[src/rtl/dm_store_buffer.sv]
// Posted-write store buffer in front of the data memory: stores are queued in
// program order, drained one per free dm cycle, and forwarded to probing loads.
module dm_store_buffer #(
  parameter int DEPTH = 4,
  parameter int AW    = 5,
  parameter int DW    = 32
) (
  input  logic          Clk,
  input  logic          Reset,
  input  logic          St_valid,
  input  logic [AW-1:0] St_addr,
  input  logic [DW-1:0] St_data,
  output logic          St_ready,
  input  logic [AW-1:0] Ld_addr,
  output logic          Ld_hit,
  output logic [DW-1:0] Ld_data,
  input  logic          Dm_busy,
  output logic [AW-1:0] A,
  output logic [DW-1:0] D,
  output logic          Memwrite,
  output logic          Empty
);

  localparam int PW = $clog2(DEPTH);
  localparam int CW = PW + 1;
  localparam logic [CW-1:0] FULL = CW'(DEPTH);

  logic [AW-1:0] addr_q [DEPTH];
  logic [DW-1:0] data_q [DEPTH];
  logic [PW-1:0] head;
  logic [PW-1:0] tail;
  logic [CW-1:0] count;
  logic          push;
  logic          drain;
  logic [PW-1:0] probe_idx;

  // Store handshake: a store transfers on the rising edge where St_valid and
  // St_ready are both high; St_ready depends only on the occupancy count, so a
  // full buffer refuses even when a drain frees a slot on that same edge.
  assign Empty    = (count == '0);
  assign St_ready = (count < FULL);
  assign Memwrite = !Empty && !Dm_busy;
  assign A        = Empty ? '0 : addr_q[head];
  assign D        = Empty ? '0 : data_q[head];
  assign push     = St_valid && St_ready;
  assign drain    = Memwrite;

  always_ff @(posedge Clk or negedge Reset) begin
    if (!Reset) begin
      head  <= '0;
      tail  <= '0;
      count <= '0;
    end else begin
      if (push) tail <= tail + PW'(1);
      if (drain) head <= head + PW'(1);
      case ({push, drain})
        2'b10:   count <= count + CW'(1);
        2'b01:   count <= count - CW'(1);
        default: count <= count;
      endcase
    end
  end

  // Payload needs no reset: only entries inside [head, head+count) are ever observed.
  always_ff @(posedge Clk) begin
    if (push) begin
      addr_q[tail] <= St_addr;
      data_q[tail] <= St_data;
    end
  end

  // Walk entries oldest to youngest so the last match wins.
  always_comb begin
    Ld_hit    = 1'b0;
    Ld_data   = '0;
    probe_idx = '0;
    for (int i = 0; i < DEPTH; i++) begin
      probe_idx = head + PW'(i);
      if ((CW'(i) < count) && (addr_q[probe_idx] == Ld_addr)) begin
        Ld_hit  = 1'b1;
        Ld_data = data_q[probe_idx];
      end
    end
  end

endmodule

[config.mk]
export PLATFORM = asap7
export DESIGN_NAME = dm_store_buffer
export DESIGN_NICKNAME = d
export VERILOG_FILES = /design/src/rtl/dm_store_buffer.sv
export SDC_FILE = /design/constraint.sdc
export NUM_CORES = 1
export LEC_CHECK = 0
export ABC_AREA = 0
export BUFFER_PORTS_ARGS = -buffer_cell BUFx2_ASAP7_75t_R
export CORE_ASPECT_RATIO = 0.8
export CORE_MARGIN = 2
export CORE_UTILIZATION = 65
export CORNER = BC
export CTS_BUF_LIST = BUFx4_ASAP7_75t_R
export DETAILED_ROUTE_END_ITERATION = 10
export GPL_TIMING_DRIVEN = 0
export PLACE_DENSITY = 0.88
export SLEW_MARGIN = 25
export SYNTH_ARGS = -nofsm -noshare
export SYNTH_HDL_FRONTEND = slang
export SYNTH_SLANG_ARGS = --single-unit
[constraint.sdc]
# times in ps, capacitances in fF
create_clock -name Clk -period 532 [get_ports Clk]
set_input_delay 0 -clock Clk [delete_from_list [all_inputs] [get_ports Clk]]
set_output_delay 0 -clock Clk [all_outputs]
set_load 2 [all_outputs]
# == Word level (Yosys, flattened, before mapping) ==
# Memories as Yosys holds them, arrays and structs flattened.
# Cells that the tools add are included.
# word_totals
memories,2
out_inout_bits,73
input_bits,46
regBits,7
ramBits,148
# classes
n_addsub,6
n_mux,13
order_cmp,5
reduce_logical,10
n_eq_ne,6
# mem_list
memory,words,word_bits,rd,rd_clocked_by_memory_dff,write_ports,line,text
data_q,4,32,4,0,1,29,logic [DW-1:0] data_q [DEPTH];
addr_q,4,5,4,0,1,28,logic [AW-1:0] addr_q [DEPTH];
# ops
op,count
$mux 32,5
$eq 5x5->1,4
$logic_and 1x1->1,6
$lt 1x3->1 const A,2
$lt 2x3->1 const A,2
$mux 1,6
$pmux 3 s2,1
$mux 5,1
$add 2x1->2 const B,2
$add 2x2->2 const B,2
$add 3x1->3 const B,1
$logic_not 3->1,1
$lt 3x3->1 const B,1
$sub 3x1->3 const B,1
$eq 2x1->1 const B,1
$eq 2x2->1 const B,1
$logic_not 1->1,2
$reduce_bool 2->1,1

# == Logic depth before layout (Yosys ltp) ==
# Gate-level depths: netlist of run 1.
# An unclocked memory read counts as a cell.
# depth
depth_word,7
mapped_depth,11
mapped_depth_nobuf,8

# == Worst setup path after synthesis of run 1 ==
# Ideal clock, no wire load.
# synth_path
kind,register to output
start,register head[0]
end,output Ld_data[10]
arrival_ps,257.3
setup_slack_ps,274.7
required_ps,532.0
path_stages_with_launch,10
path_buffers,2
cell_sequence,DFFASRHQNx1 > AND2x2 > AO21x1 > AO222x2 > OR4x1 > OR2x2 > BUFx6f > BUFx6f > OA221x2 > OAI22x1
# synth_via
elab_chain_len,7
# synth_lines
element,line,text
start: declaration,30,logic [PW-1:0] head;
start signal: assignment,55,if (drain) head <= head + PW'(1);
$add 2x1->2 / $mem_v2 4x5 (equally long branches),-,
$mem_v2 4x5 / $eq 5x5->1 (equally long branches),-,
$eq 5x5->1 / $logic_and 1x1->1 (equally long branches),79,if ((CW'(i) < count) && (addr_q[probe_idx] == Ld_addr)) begin
$logic_and 1x1->1 / $mux 32 (equally long branches),79,
$mux 32 (2 in series),79,
$mux 32 (*),79,
end: declaration,16,"output logic [DW-1:0] Ld_data,"
# Every way passes the cells marked *; elsewhere a longest branch is shown, timed or not.

# == Final worst setup path of run 1 ==
# layout_path
start,register head[0]
end,output Ld_data[16]
# The elaborated chain is that of the path after synthesis.

==> results.txt, run 1 <==
The CTS tree is built. The level count of the clock H-tree came out at 4. After filler insertion, the fill cell instance count of the layout stands at 1308. Traced cell by cell, the critical path runs through BUFx4f > BUFx2 > OA21x2 > OAI22x1 > OR3x1 > NOR3x1 > BUFx2 > OA221x2 > OAI22x1 > BUFx2. After synthesis the cells add up to 175 um2.

In this run the remaining antenna-violating nets after routing total 0. The final setup violation count is 0. After Yosys synthesis, XOR and XNOR cells account for under 10% of the synthesized area. The number of antenna repair diodes is 0. The clock network latency to the later pin of the worst-skew pair is 60 ps. The portion of the post-synthesis area used by sequential elements is 26.1%. The hold-critical path depth is 6. The share of final-layout standard cells stronger than drive strength 1 is 44.2%.

The wire length of the first global-routing pass is 7960 um. The clock share of power came out at 5.6%. The floorplan row count came out at 53. For this run, the number of Yosys warnings is 1.

Final hold analysis gives a worst-case slack of 2.91 ps. STA classifies the critical path startpoint as a register. The commonest register cell after synthesis is DFFHQNx1_ASAP7_75t_R.

The compound-gate portion of the synthesized area came out at 38.1%. The final critical-path setup slack came out at 152 ps. The clock transition time at the flip-flop clock pins of the worst setup and hold paths came out at 24 ps. By instance count, the cell type seen most on the critical path is BUFx2_ASAP7_75t_R. Of the total synthesized cell area, the portion taken by AND, OR, NAND and NOR gates is about a quarter.

The total via count in the routed design came out at 16400. The worst setup path is of the register to output port kind. The number of distinct library cells after synthesis came out at 35. The congestion estimate from routability-driven global placement came to 0.632. The area inside the core boundary is 262 um2. Detailed placement finished with a half-perimeter wire length of around 3700 um. For this design the total switching power over the nets is 2330 uW. The floorplan step set the die height to approximately 19 um. The DRC violation count after routing came out at 0. In this run the worst path has a maximum fanout of 10.

The count of final max-slew check failures is 0. The post-layout instance area is 205 um2. The worst pin sits at a relative slew slack of approximately 76%. On the critical path, the stage with the largest delay is an instance of DFFASRHQNx1_ASAP7_75t_R. The synthesized netlist cell count came out at about 1500.

Setup repair after global routing left no endpoint under its margin. In this run the mean area of a mapped cell was 0.116 um2. The maximum buffer depth of the clock tree is 2.

The post-detailed-routing wire length came out at 5310 um. The period utilization is a little under three quarters. The global-route usage over all layers came out at around 15%. The run finished with clean final reports. The first-pass iteration count of the detailed router came out at 4. The number of buffers inserted during clock tree synthesis came out at 17. The critical register-to-register path endpoint is head[0]. The per-cell routed wire length is 2.69 um.

For this block, the initial DRC count from the detailed router was roughly 320. For hold timing, the worst endpoint is data_q[2][26]. The largest stage delay on the critical path is about 63 ps. Net switching is 46.5% of the power. The clock drives 155 sinks.

For the final routed database, the setup TNS stands at 0 ps. The post-route total power is 5000 uW. The effective utilization at floorplan came out at around 67%.

The post-synthesis async set-or-reset flop share is 4.52%. Tracing the worst setup path back leads to its startpoint at head[0]. From left edge to right edge, the die measures 22.4 um. The reg-to-reg critical path startpoint is head[0].

The transition time at the pin with the least slew margin is approximately 76 ps. The detailed-route vias per instance came out at between 8 and 9. The number of cells on the worst reg-to-reg path is 7. The share of total power in combinational logic is 72.1%. Counting flops and latches in the post-synthesis netlist gives roughly 160. The internal portion of the total power is 2670 uW. The number of ports placed on the die boundary came out at between 100 and 150. The die covers 418 um2. The startpoint identified for the worst hold timing path is St_data[26]. Entering global routing, the biggest net connects 17 pins. After global routing the overflow that remains totals 0.

Relative to the synthesized area, the layout overhead comes to 16.8%. The quantity of gates resized following cts is 0. STA puts the critical path data arrival time at 380 ps. The cell taking the most area after synthesis is DFFHQNx1_ASAP7_75t_R.

STA classifies the critical path endpoint as an output port. In this run the power density over the cells is 24400 nW/um2. IR analysis of the VDD net gives a maximum drop of ~6.9 mV. The final-report hold violation count was 0. In this run the cell area measured after placement is 187 um2.

The total of buffers placed on input and output ports came out at 115. The area share of the largest cell type after synthesis is 24.6%. The highest achievable clock rate came out at 2.63 GHz. Ranked by total cell area, the synthesized netlist is headed by DFFHQNx1_ASAP7_75t_R, AO21x1_ASAP7_75t_R, NOR2x1_ASAP7_75t_R. The count of max-cap constraint violations came out at 0. After synthesis, the largest family of logic cells by area is compound AO/OA/AOI/OAI gates. The number of global-route vias before repair was approximately 15000. Counting I/O delays and the setup requirement, the final critical path takes 380 ps. The share of synthesized cell area in full adder, half adder and majority cells is 0%. The static leakage came out at 0.126 uW. The reg2reg setup slack is between 200 and 300 ps. CTS placed an instance of BUFx4_ASAP7_75t_R at the clock tree root. Of the total power, registers draw roughly 22%. On the final layout, the worst clock skew is ~5.5 ps. OpenSTA, run right after detailed placement, puts the worst setup slack at 227 ps. At the worst endpoint, the required time is about 530 ps.

The type of the most critical hold path is input port to register. The net count of the finished layout is 1899.
## cell type report
class,instances,area (um2),area share (%)
plain buffers,139,10.8,5.29
clock buffers,19,1.94,0.947
clock inverters,13,1.36,0.662
inverters,89,3.92,1.91
multi-input cells,1131,115,56.0
flip-flops and latches,155,45.8,22.4
well taps,106,3.09,1.51
tie cells,7,0.306,0.149
repair buffers,313,22.8,11.1
## per-layer routing
layer | global-route usage (%) | wire length (um) | vias to the layer above
M7 | 0.220 | 6 | -
M6 | 0 | 6 | 2
M5 | 3.83 | 212 | 7
M4 | 5.12 | 956 | 223
M3 | 30.1 | 2480 | 1727
M2 | 33.3 | 1650 | 8475
M1 | - | - | 5916
## repair_timing
item | in CTS | in global routing
setup buffers | 0 | 0
hold buffers | 198 | 0
endpoints found under the hold margin | 162 | 0
## cell families after synthesis
family | after synthesis
xor gates and xnor gates | 17
DFF | 155
other | 1
buffers and inverters | 228
AOI/OAI and AO/OA | 610
and+or+nand+nor | 504
## metrics by stage
stage / utilization, % / instances
after CTS: 78.2 / 1972
after floorplan: - / 1521
after global placement: 71.4 / 1742
after detailed placement: 71.4 / 1742
final: 78.2 / 1972
after global routing: 78.2 / 1972
## registers in the layout (all words and copies together) (netlist names)
signal  flops
addr_q     20
count       3
data_q    128
head        2
tail        2
## critical path: cells and delay by family, from the launching register on
kind	cells	cell delay, ps
flip-flops	1	63
buffers and inverters	4	109
AND/OR/NAND/NOR	2	56
AO/OA/AOI/OAI	4	83
## power groups by stage
stage	Combinational [uW]	Clock, uW	Sequential, uW
4_1_cts	3540	278	1110
5_1_grt	3710	291	1120
3_5_place_dp	3440	0	1120
2_1_floorplan	2900	0	1090
3_3_place_gp	3400	0	1120
6_report	3600	282	1110
## layout by cell type, fill, tap and decap left out, types with 4 or more instances in the layout
cell type	n
BUFx2_ASAP7_75t_R	432
AO21x1_ASAP7_75t_R	281
NOR2x1_ASAP7_75t_R	180
DFFHQNx1_ASAP7_75t_R	148
NAND2x1_ASAP7_75t_R	145
AND2x2_ASAP7_75t_R	110
OA211x2_ASAP7_75t_R	91
INVx1_ASAP7_75t_R	88
OA21x2_ASAP7_75t_R	83
AOI21x1_ASAP7_75t_R	71
OR4x1_ASAP7_75t_R	40
OAI22x1_ASAP7_75t_R	37
OA221x2_ASAP7_75t_R	27
BUFx4_ASAP7_75t_R	19
XNOR2x2_ASAP7_75t_R	14
BUFx3_ASAP7_75t_R	12
OR3x1_ASAP7_75t_R	8
OAI21x1_ASAP7_75t_R	8
DFFASRHQNx1_ASAP7_75t_R	7
TIEHIx1_ASAP7_75t_R	7
AOI211x1_ASAP7_75t_R	6
BUFx6f_ASAP7_75t_R	6
NOR3x1_ASAP7_75t_R	6
OR2x2_ASAP7_75t_R	5
INVx5_ASAP7_75t_R	5
AND4x1_ASAP7_75t_R	4
## Yosys cell counts (all sizes together), types with 3 or more instances
library cell  number
BUF              139
DFFASRHQN          7
AND2             110
AOI211             6
OA211             91
AO21             281
DFFHQN           148
OR3                9
NAND2            145
AOI21             71
OA221             27
AO211              3
OR2                5
AND4               4
OAI22             37
OR4               40
NOR3               6
INV               89
XNOR2             14
XOR2               3
OA21              83
NOR2             180
OAI21              8
## worst max path at each step
stage | to | slack, ps | cells past startpoint
finish | Ld_data[16] | 152 | 10
global route | Ld_data[17] | 142 | 10
CTS | Ld_data[25] | 159 | 10
detailed placement | Ld_data[25] | 227 | 10
global placement | Ld_data[26] | 229 | 10
floorplan | Ld_data[10] | 275 | 9
Note: power is estimated with default switching activity, not from simulation.
==> inputs of run 2 (changes only) <==
--- a/config.mk
+++ b/config.mk
@@ -5,16 +5,16 @@
 export SDC_FILE = /design/constraint.sdc
 export NUM_CORES = 1
 export LEC_CHECK = 0
-export ABC_AREA = 0
+export ABC_AREA = 1
 export BUFFER_PORTS_ARGS = -buffer_cell BUFx2_ASAP7_75t_R
 export CORE_ASPECT_RATIO = 0.8
 export CORE_MARGIN = 2
-export CORE_UTILIZATION = 65
+export CORE_UTILIZATION = 62
 export CORNER = BC
 export CTS_BUF_LIST = BUFx4_ASAP7_75t_R
 export DETAILED_ROUTE_END_ITERATION = 10
 export GPL_TIMING_DRIVEN = 0
-export PLACE_DENSITY = 0.88
+export PLACE_DENSITY = 0.84
 export SLEW_MARGIN = 25
 export SYNTH_ARGS = -nofsm -noshare
 export SYNTH_HDL_FRONTEND = slang
==> constraint.sdc (replaced) <==
# times in ps, capacitances in fF
create_clock -name Clk -period 360 [get_ports Clk]
set_input_delay 0 -clock Clk [delete_from_list [all_inputs] [get_ports Clk]]
set_output_delay 0 -clock Clk [all_outputs]
set_load 2 [all_outputs]
==> run 2 against run 1 <==
Compared with the run above: setup slack got worse by 150 ps; die area increased by 10%; synthesized area increased by 7.3%; critical path depth increased by 5; count of clock-buffer cells in the layout increased by 1; worst hold slack got worse by 0.79 ps; cell area increased by 6.9%; core utilization decreased by 4.8 points; global-route usage decreased by 1.8 points; sequential share of layout area decreased by 1.4 points; critical endpoint is now Ld_data[26].
==> results.txt, run 2 <==
Setup repair after global routing could not meet its margin everywhere. Setup violations remaining at the end of the flow were counted as 0. Ranked by total cell area, the synthesized netlist is headed by DFFHQNx1_ASAP7_75t_R, NOR2x1_ASAP7_75t_R, AO21x1_ASAP7_75t_R. The total via count in the routed design came out at 16300.

The synthesized netlist devotes 1.02% of its cell area to XOR and XNOR gates. Summing the areas of all and, or, nand and nor instances in the mapped netlist gives 39.3% of the synthesized area. The share of synthesized cell area in full adder, half adder and majority cells came out at 0%.

Detailed placement ended at an HPWL of 3690 um. The final-report hold violation count came out at 0. The wire length of the first global-routing pass came out at 7850 um. The count of cells in the finished layout, fillers not included, comes to 2166. The final critical-path setup slack came out at between 6 and 7 ps. STA classifies the critical path startpoint as a register.

The detailed-route vias per instance is 7.54. The area inside the core boundary came out at 298 um2. The final layout contains routed wiring with a total length of 5160 um. The synthesized netlist cell count is 1692. The cell sitting at the root of the clock tree is a BUFx4_ASAP7_75t_R.

The transition time at the pin with the least slew margin came out at 58.0 ps. The top fanout value on the critical path came out at 10. The number of distinct library cells after synthesis came out at 30. STA classifies the critical path endpoint as an output port.

The per-instance average area after synthesis came out at 0.111 um2. The setup skew after layout came out at ~4.6 ps. The minimum setup slack after placement came out at 69.8 ps. The clock network latency to the later pin of the worst-skew pair is 59 ps.

The min-delay analysis places its worst path in the category input port to register. The clock period minus worst slack came out at 353 ps. The final-stage net count came out at 2085. After synthesis, the most frequently instantiated cells are NOR2x1_ASAP7_75t_R, AO21x1_ASAP7_75t_R, NAND2x1_ASAP7_75t_R. The count of antenna-violating nets left after detailed routing came out at 0. STA puts the critical path data arrival time at 353 ps. The commonest register cell after synthesis is DFFHQNx1_ASAP7_75t_R.

The largest registers in the layout are data_q: 128 flops, addr_q: 20 flops, count: 3 flops. The flip-flop count of the largest register after layout is 128. Yosys instantiated no cell more often than NOR2x1_ASAP7_75t_R. The run finished with clean final reports. The register with the most flip-flops in the final layout is data_q. Counting tap cells, the placed design contains a total of 1928 instances. Summed over all instances, the cell type with the most area after synthesis is DFFHQNx1_ASAP7_75t_R.

Of all flip-flops after synthesis, the portion carrying an async set or reset was under 10%. In this run, the number of DRC markers left after iteration 0 of detailed routing was 275. The area share of the largest cell type after synthesis came out at 22.9%.

The count of final max-slew check failures was 0. The number of ports placed on the die boundary came out at about 120. The total of buffers placed on input and output ports came out at roughly 120. After clock tree synthesis, the clock-pin slew on the worst setup and hold paths is ~22 ps. The first-pass iteration count of the detailed router came out at 6. The critical path in this run is classified as register to output port. For this run, the number of Yosys warnings is 1. The period utilization is 98.2%. In this run the vertical extent of the chip is 19.6 um. The most frequent standard cell in the layout excluding fill and tap cells is BUFx2_ASAP7_75t_R. The congestion estimate from routability-driven global placement came to about 0.6. The library cells used most frequently in the layout, excluding fill and tap cells, are BUFx2_ASAP7_75t_R, NOR2x1_ASAP7_75t_R, AO21x1_ASAP7_75t_R. Entering global routing, the biggest net connects 17 pins. The number of global-route vias before repair came out at ~15000. 0 antenna diodes ended up in the layout.

In the routed design, unresolved DRC markers number 0. The aggregate global routing overflow came out at 0. The count of max-cap constraint violations came out at 0. The CTS tree is built.

The number of buffers inserted during clock tree synthesis came out at 17. The maximum buffer depth of the clock tree is 2. The share of final-layout standard cells stronger than drive strength 1 came out at 35.5%. The floorplan row count is 57. The level count of the clock H-tree came out at 4.

The die area is 460 um2. After detailed routing, the average wire length per cell comes to 2.38 um. The area growth from synthesis to final layout is 16.4%. The cell area after technology mapping came out at 188 um2.

The global-route usage over all layers came out at 13.1%. The synthesized flop and latch total came out at 155. Summing the areas of all compound-gate instances in the mapped netlist gives 27.9% of the synthesized area. The number of clock sinks came out at 155. By area, the combinational part of the netlist is dominated by simple AND/OR/NAND/NOR gates. The die boundary width is 23.5 um. The highest achievable clock rate is 2.83 GHz. The worst relative slew slack came out at 81.9%.

The endpoint required time on the critical path is 360 ps. The initial utilization of the core area, before any placement, comes to 63.1%. The portion of the post-synthesis area used by sequential elements came out at 24.3%.
==> run 2: changes by cell type in the layout (fill, tap and decap cells not counted), moves of 22 or more <==
cell	delta
OAI21x1_ASAP7_75t_R	+23
OAI22x1_ASAP7_75t_R	-37
NOR2x1_ASAP7_75t_R	+168
AND2x2_ASAP7_75t_R	+26
OA221x2_ASAP7_75t_R	-27
AOI21x1_ASAP7_75t_R	+26
BUFx2_ASAP7_75t_R	-22
OA211x2_ASAP7_75t_R	-91
NOR3x1_ASAP7_75t_R	+27
NAND3x1_ASAP7_75t_R	+36
AO21x1_ASAP7_75t_R	+59
INVx1_ASAP7_75t_R	-25
OR4x1_ASAP7_75t_R	-38
NAND2x1_ASAP7_75t_R	+62
==> run 2: metal layers <==
| layer | GRT usage [%] | part of all wire, % | up-vias | routed length, um |
|---|---|---|---|---|
| M1 | - | - | 6197 | - |
| M2 | 30.1 | 35 | 8547 | 1810 |
| M3 | 26.7 | 47 | 1416 | 2440 |
| M4 | 3.84 | 14 | 159 | 734 |
| M5 | 3.09 | 3.2 | 8 | 165 |
| M6 | 0 | 0.12 | 0 | 6 |
| M7 | 0 | 0 | - | 0 |
==> run 2: kinds of logic after synthesis <==
group	after synthesis
and+or+nand+nor	782
DFF	155
AOI/OAI and AO/OA	544
other	1
buffers and inverters	198
xor gates and xnor gates	12
==> run 2: metrics by stage <==
| stage | utilization (%) | area, um2 | hold WS [ps] | setup TNS [ps] |
|---|---|---|---|---|
| 6_report | 73.4 | 219 | 2.11 | 0 |
| 5_1_grt | 73.4 | 219 | 0.794 | -6.03 |
| 4_1_cts | 73.0 | 218 | 0.151 | 0 |
| 3_5_place_dp | 67.1 | 200 | 5.35 | 0 |
| 3_3_place_gp | 67.1 | 200 | 5.36 | 0 |
| 2_1_floorplan | - | 188 | -16.9 | 0 |
==> run 2: final timing paths <==
kind                       cells past startpoint            end  slack, ps           from
hold reg to reg                                2  data_q[0][24]         45  data_q[0][24]
min in group asynchronous                      7       count[0]          2          Reset
max in group asynchronous                      7        tail[1]        341          Reset
setup / recovery                              15    Ld_data[26]          7        head[0]
hold / removal                                 6   addr_q[1][4]          2     St_addr[4]
setup reg to reg                               8   data_q[3][1]        120       count[2]
==> run 2: cell type report <==
cell class | count | area, um2
buffer | 135 | 11.6
inverter | 63 | 2.81
clock buffer | 20 | 2.04
multi-input combinational | 1338 | 129
timing repair buffer | 322 | 23.6
sequential | 155 | 45.8
fill | 1621 | 79.3
tie | 7 | 0.306
tap | 114 | 3.32
clock inverter | 12 | 0.904
==> run 2: timing repair <==
action                                  4_1_cts  5_1_grt
endpoints found under the setup margin        0       31
setup buffers                                 0        7
hold endpoints to repair                    161        0
hold buffers                                199        0
resized for setup                             0       25
==> run 2: critical path, stage by stage (launching register included) <==
cell and delay [ps]:
DFFASRHQNx1_ASAP7_75t_R 46, BUFx6f_ASAP7_75t_R 19, INVx3_ASAP7_75t_R 13, BUFx6f_ASAP7_75t_R 19, NAND2x1_ASAP7_75t_R 12, NAND2x1_ASAP7_75t_R 15, NAND2x1_ASAP7_75t_R 9, NAND2x1_ASAP7_75t_R 12
XOR2x2_ASAP7_75t_R 28, NOR2x2_ASAP7_75t_R 18, BUFx6f_ASAP7_75t_R 24, NAND3x1_ASAP7_75t_R 18, NAND2x1_ASAP7_75t_R 10, NAND2x1_ASAP7_75t_R 12, AOI21x1_ASAP7_75t_R 8, BUFx2_ASAP7_75t_R 17
Power of run 2 is left out: the tool's default activity adds up to more than one toggle a clock period on the data nets, which glitch-free logic cannot reach.
==> inputs of run 3 (changes only) <==
--- a/config.mk
+++ b/config.mk
@@ -7,7 +7,6 @@
 export LEC_CHECK = 0
 export ABC_AREA = 1
 export BUFFER_PORTS_ARGS = -buffer_cell BUFx2_ASAP7_75t_R
-export CORE_ASPECT_RATIO = 0.8
 export CORE_MARGIN = 2
 export CORE_UTILIZATION = 62
 export CORNER = BC
==> run 3 against run 2 <==
Compared with the run above: first-iteration DRC count up 0.73%; die area down 0.19%; sequential cell count unchanged; via count about the same; cell count up 0.37%; critical path type unchanged; count of clock-buffer cells in the layout down 1; register-to-register slack about the same; setup slack better by 1.3 ps.
==> results.txt, run 3 (same netlist as run 2, synthesis figures left out) <==
With fillers left out, the area of the finished cells amounts to 219 um2. The static leakage came out at approximately 0.14 uW. The violation count after the first detailed-routing iteration is 277. The die area is 459 um2. STA classifies the critical path endpoint as an output port.

Once placement completed, the tool counted placed cells totaling around 1900. The area of placed instances came out at approximately 200 um2. Across every metal layer, demand over resource in global routing totals 13.2%. In the layout the commonest cells are BUFx2_ASAP7_75t_R, NOR2x1_ASAP7_75t_R, AO21x1_ASAP7_75t_R.

The worst path meets setup with 7.87 ps of slack. The switching portion of total power came out at 49.2%. The most repeated library cell on the critical path is NAND2x1_ASAP7_75t_R.

Wires add up to 5110 um. On the critical path, the stage with the largest delay is an instance of DFFASRHQNx1_ASAP7_75t_R. The element type at the critical path start is a register. The total via count in the routed design came out at 16300. In this run the power density over the cells is 36000 nW/um2. The core region is 295 um2.

The minimum setup slack after placement came out at 69.7 ps. The transition time at the pin with the least slew margin came out at 64.5 ps. The count of antenna-violating nets left after detailed routing came out at 0. Setup repair after global routing could not meet its margin everywhere. The flip-flop count of the largest register after layout came out at 128. TritonCTS built the clock tree. The number of buffers inserted during clock tree synthesis is 17. In the final layout, the share of cells above drive strength 1 is 35.4%. The startpoint-to-endpoint class of the critical path is register to output port.

Across the run, the number of max-cap violations was 0. The initialized floorplan defines 63 standard-cell rows. The clock period minus worst slack came out at 352 ps. The fill cell total of the finished layout is 1614. The post-route total power came out at 7890 uW.

The effective utilization at floorplan came out at 63.8%. The run finished with clean final reports. The wire length of the first global-routing pass came out at 7780 um. After global routing the overflow that remains totals 0. The per-cell routed wire length is 2.35 um. The largest registers in the layout are data_q: 128 flops, addr_q: 20 flops, count: 3 flops. Registers are responsible for 20.1% of the overall power. The floorplan die height came out at around 21 um.

The area growth from synthesis to final layout is 16.4%. Setup violations remaining at the end of the flow were counted as 0. Broken down by cell family, the worst path's largest delay share belongs to simple AND/OR/NAND/NOR gates. At the worst endpoint, the arrival time is 352 ps. The total of buffers placed on input and output ports is between 100 and 150.

The register bank with the most flops is data_q. The highest achievable clock rate is 2.84 GHz. 0 antenna diodes ended up in the layout. The clock share of power is under 10%. The die boundary width came out at around 21 um.

Counting along the longest clock path gives a buffer depth of 2. The global placement routability congestion is roughly 0.61. The number of global-route vias before repair came to 14900. The number of clock sinks is 155. For this run, the detailed router's first-pass iteration total came to 4. The routed design uses 2540 um of M3 wire.

The number of standard cells in the final layout excluding fillers came out at 2174. The clock network latency to the later pin of the worst-skew pair came out at 61 ps. The M2 routed wirelength after detailed routing came out at 1720 um. The worst hold path belongs to the class input port to register. The routed design uses 708 um of M4 wire. The pin count of the biggest net entering global routing is 17. The number of ports placed on the die boundary came out at 119. Walking the worst path, the cells encountered are BUFx6f > INVx3 > BUFx6f > NAND2x1 > NAND2x1 > NAND2x1 > NAND2x1 > XOR2x2 > NOR2x2 > BUFx6f > NAND3x1 > NAND2x1 > NAND2x1 > AOI21x1 > BUFx2. The top fanout value on the critical path is 10. The worst relative slew slack came out at 79.9%.

The setup skew after layout is 5.95 ps. Internal power comes to between 4000 and 5000 uW. The maximum vdd ir drop came out at 12.5 mV.

The period utilization is 97.8%. The final-report hold violation count is 0. The endpoint required time on the critical path is about 360 ps. The placed wire-length estimate after detailed placement is around 3600 um. The final-stage net count came out at 2081. After clock tree synthesis, the clock-pin slew on the worst setup and hold paths is 21 ps. Leaving out fill and tap cells, the most frequent cell in the layout is BUFx2_ASAP7_75t_R. The count of final max-slew check failures is 0. The root buffer cell chosen for the clock tree is BUFx4_ASAP7_75t_R. The total net switching power came out at ~3900 uW.

The H-tree was split into 4 levels. For this run, the share of the core covered by cells in the final layout is 74.3%. The share of total power in combinational logic came out at 74.6%. In this design, the stage delay of the slowest critical-path cell is 45 ps.

The number of buffers and inverters on the critical path is 5. The DRC violation count after routing is 0. The detailed-route vias per instance is 7.50.
[run 3: cell count changes in the layout (fill, tap and decap cells not counted), sizes merged]
cell,previous run,this run
BUF,477,472
CKINVDC,0,1
[run 3: final timing paths]
kind                                end  cells after the start          from  slack [ps]
hold / removal             data_q[3][6]                      6    St_data[6]           2
setup / recovery             Ld_data[9]                     15       head[0]           8
setup reg to reg           data_q[2][4]                      7      count[2]         122
min in group asynchronous       tail[1]                      7         Reset           2
max in group asynchronous       head[0]                      7         Reset         338
hold reg to reg            data_q[0][8]                      2  data_q[0][8]          46
[run 3: layer usage]
layer	vias to the layer above	GRT usage [%]	part of all wire, %
M5	2	2.43	2.5
M3	1344	28.2	50
M6	0	0	0.020
M2	8622	29.5	34
M1	6189	-	-
M7	-	0	0
M4	154	3.39	14
[run 3: layout make-up]
class | instances | area (um2) | share of cell area, %
buffer | 135 | 11.3 | 5.16
clock buffer | 19 | 1.94 | 0.885
clock inverter | 13 | 1.37 | 0.626
inverter | 63 | 2.80 | 1.28
multi-input combinational | 1338 | 129 | 58.7
sequential | 155 | 45.8 | 20.9
tap | 126 | 3.67 | 1.68
tie | 7 | 0.306 | 0.140
timing repair buffer | 318 | 23.2 | 10.6
[run 3: tightest hold or removal path, cell delays in order]
cell,delay (ps)
BUFx2_ASAP7_75t_R,10
BUFx2_ASAP7_75t_R,12
BUFx2_ASAP7_75t_R,12
BUFx2_ASAP7_75t_R,12
BUFx2_ASAP7_75t_R,14
AO21x1_ASAP7_75t_R,15
[run 3: power groups by stage]
stage               sequential (uW)  combinational [uW]  clock, uW
finish                         1590                5890        417
detailed placement             1610                5650          0
CTS                            1580                5810        413
global route                   1610                6080        430
floorplan                      1570                4830          0
global placement               1610                5590          0
[run 3: stage by stage]
stage	setup TNS, ps	hold slack (ps)
after floorplan	0	-16.9
final	0	1.65
after global routing	-0.294	1.10
after detailed placement	0	5.00
after global placement	0	5.01
after CTS	0	0.505
[run 3: repair_timing]
action / in CTS / in global routing
gates resized for setup: 0 / 12
hold buffers: 199 / 0
setup buffers: 0 / 3
endpoints found under the hold margin: 161 / 0
endpoints found under the setup margin: 0 / 30
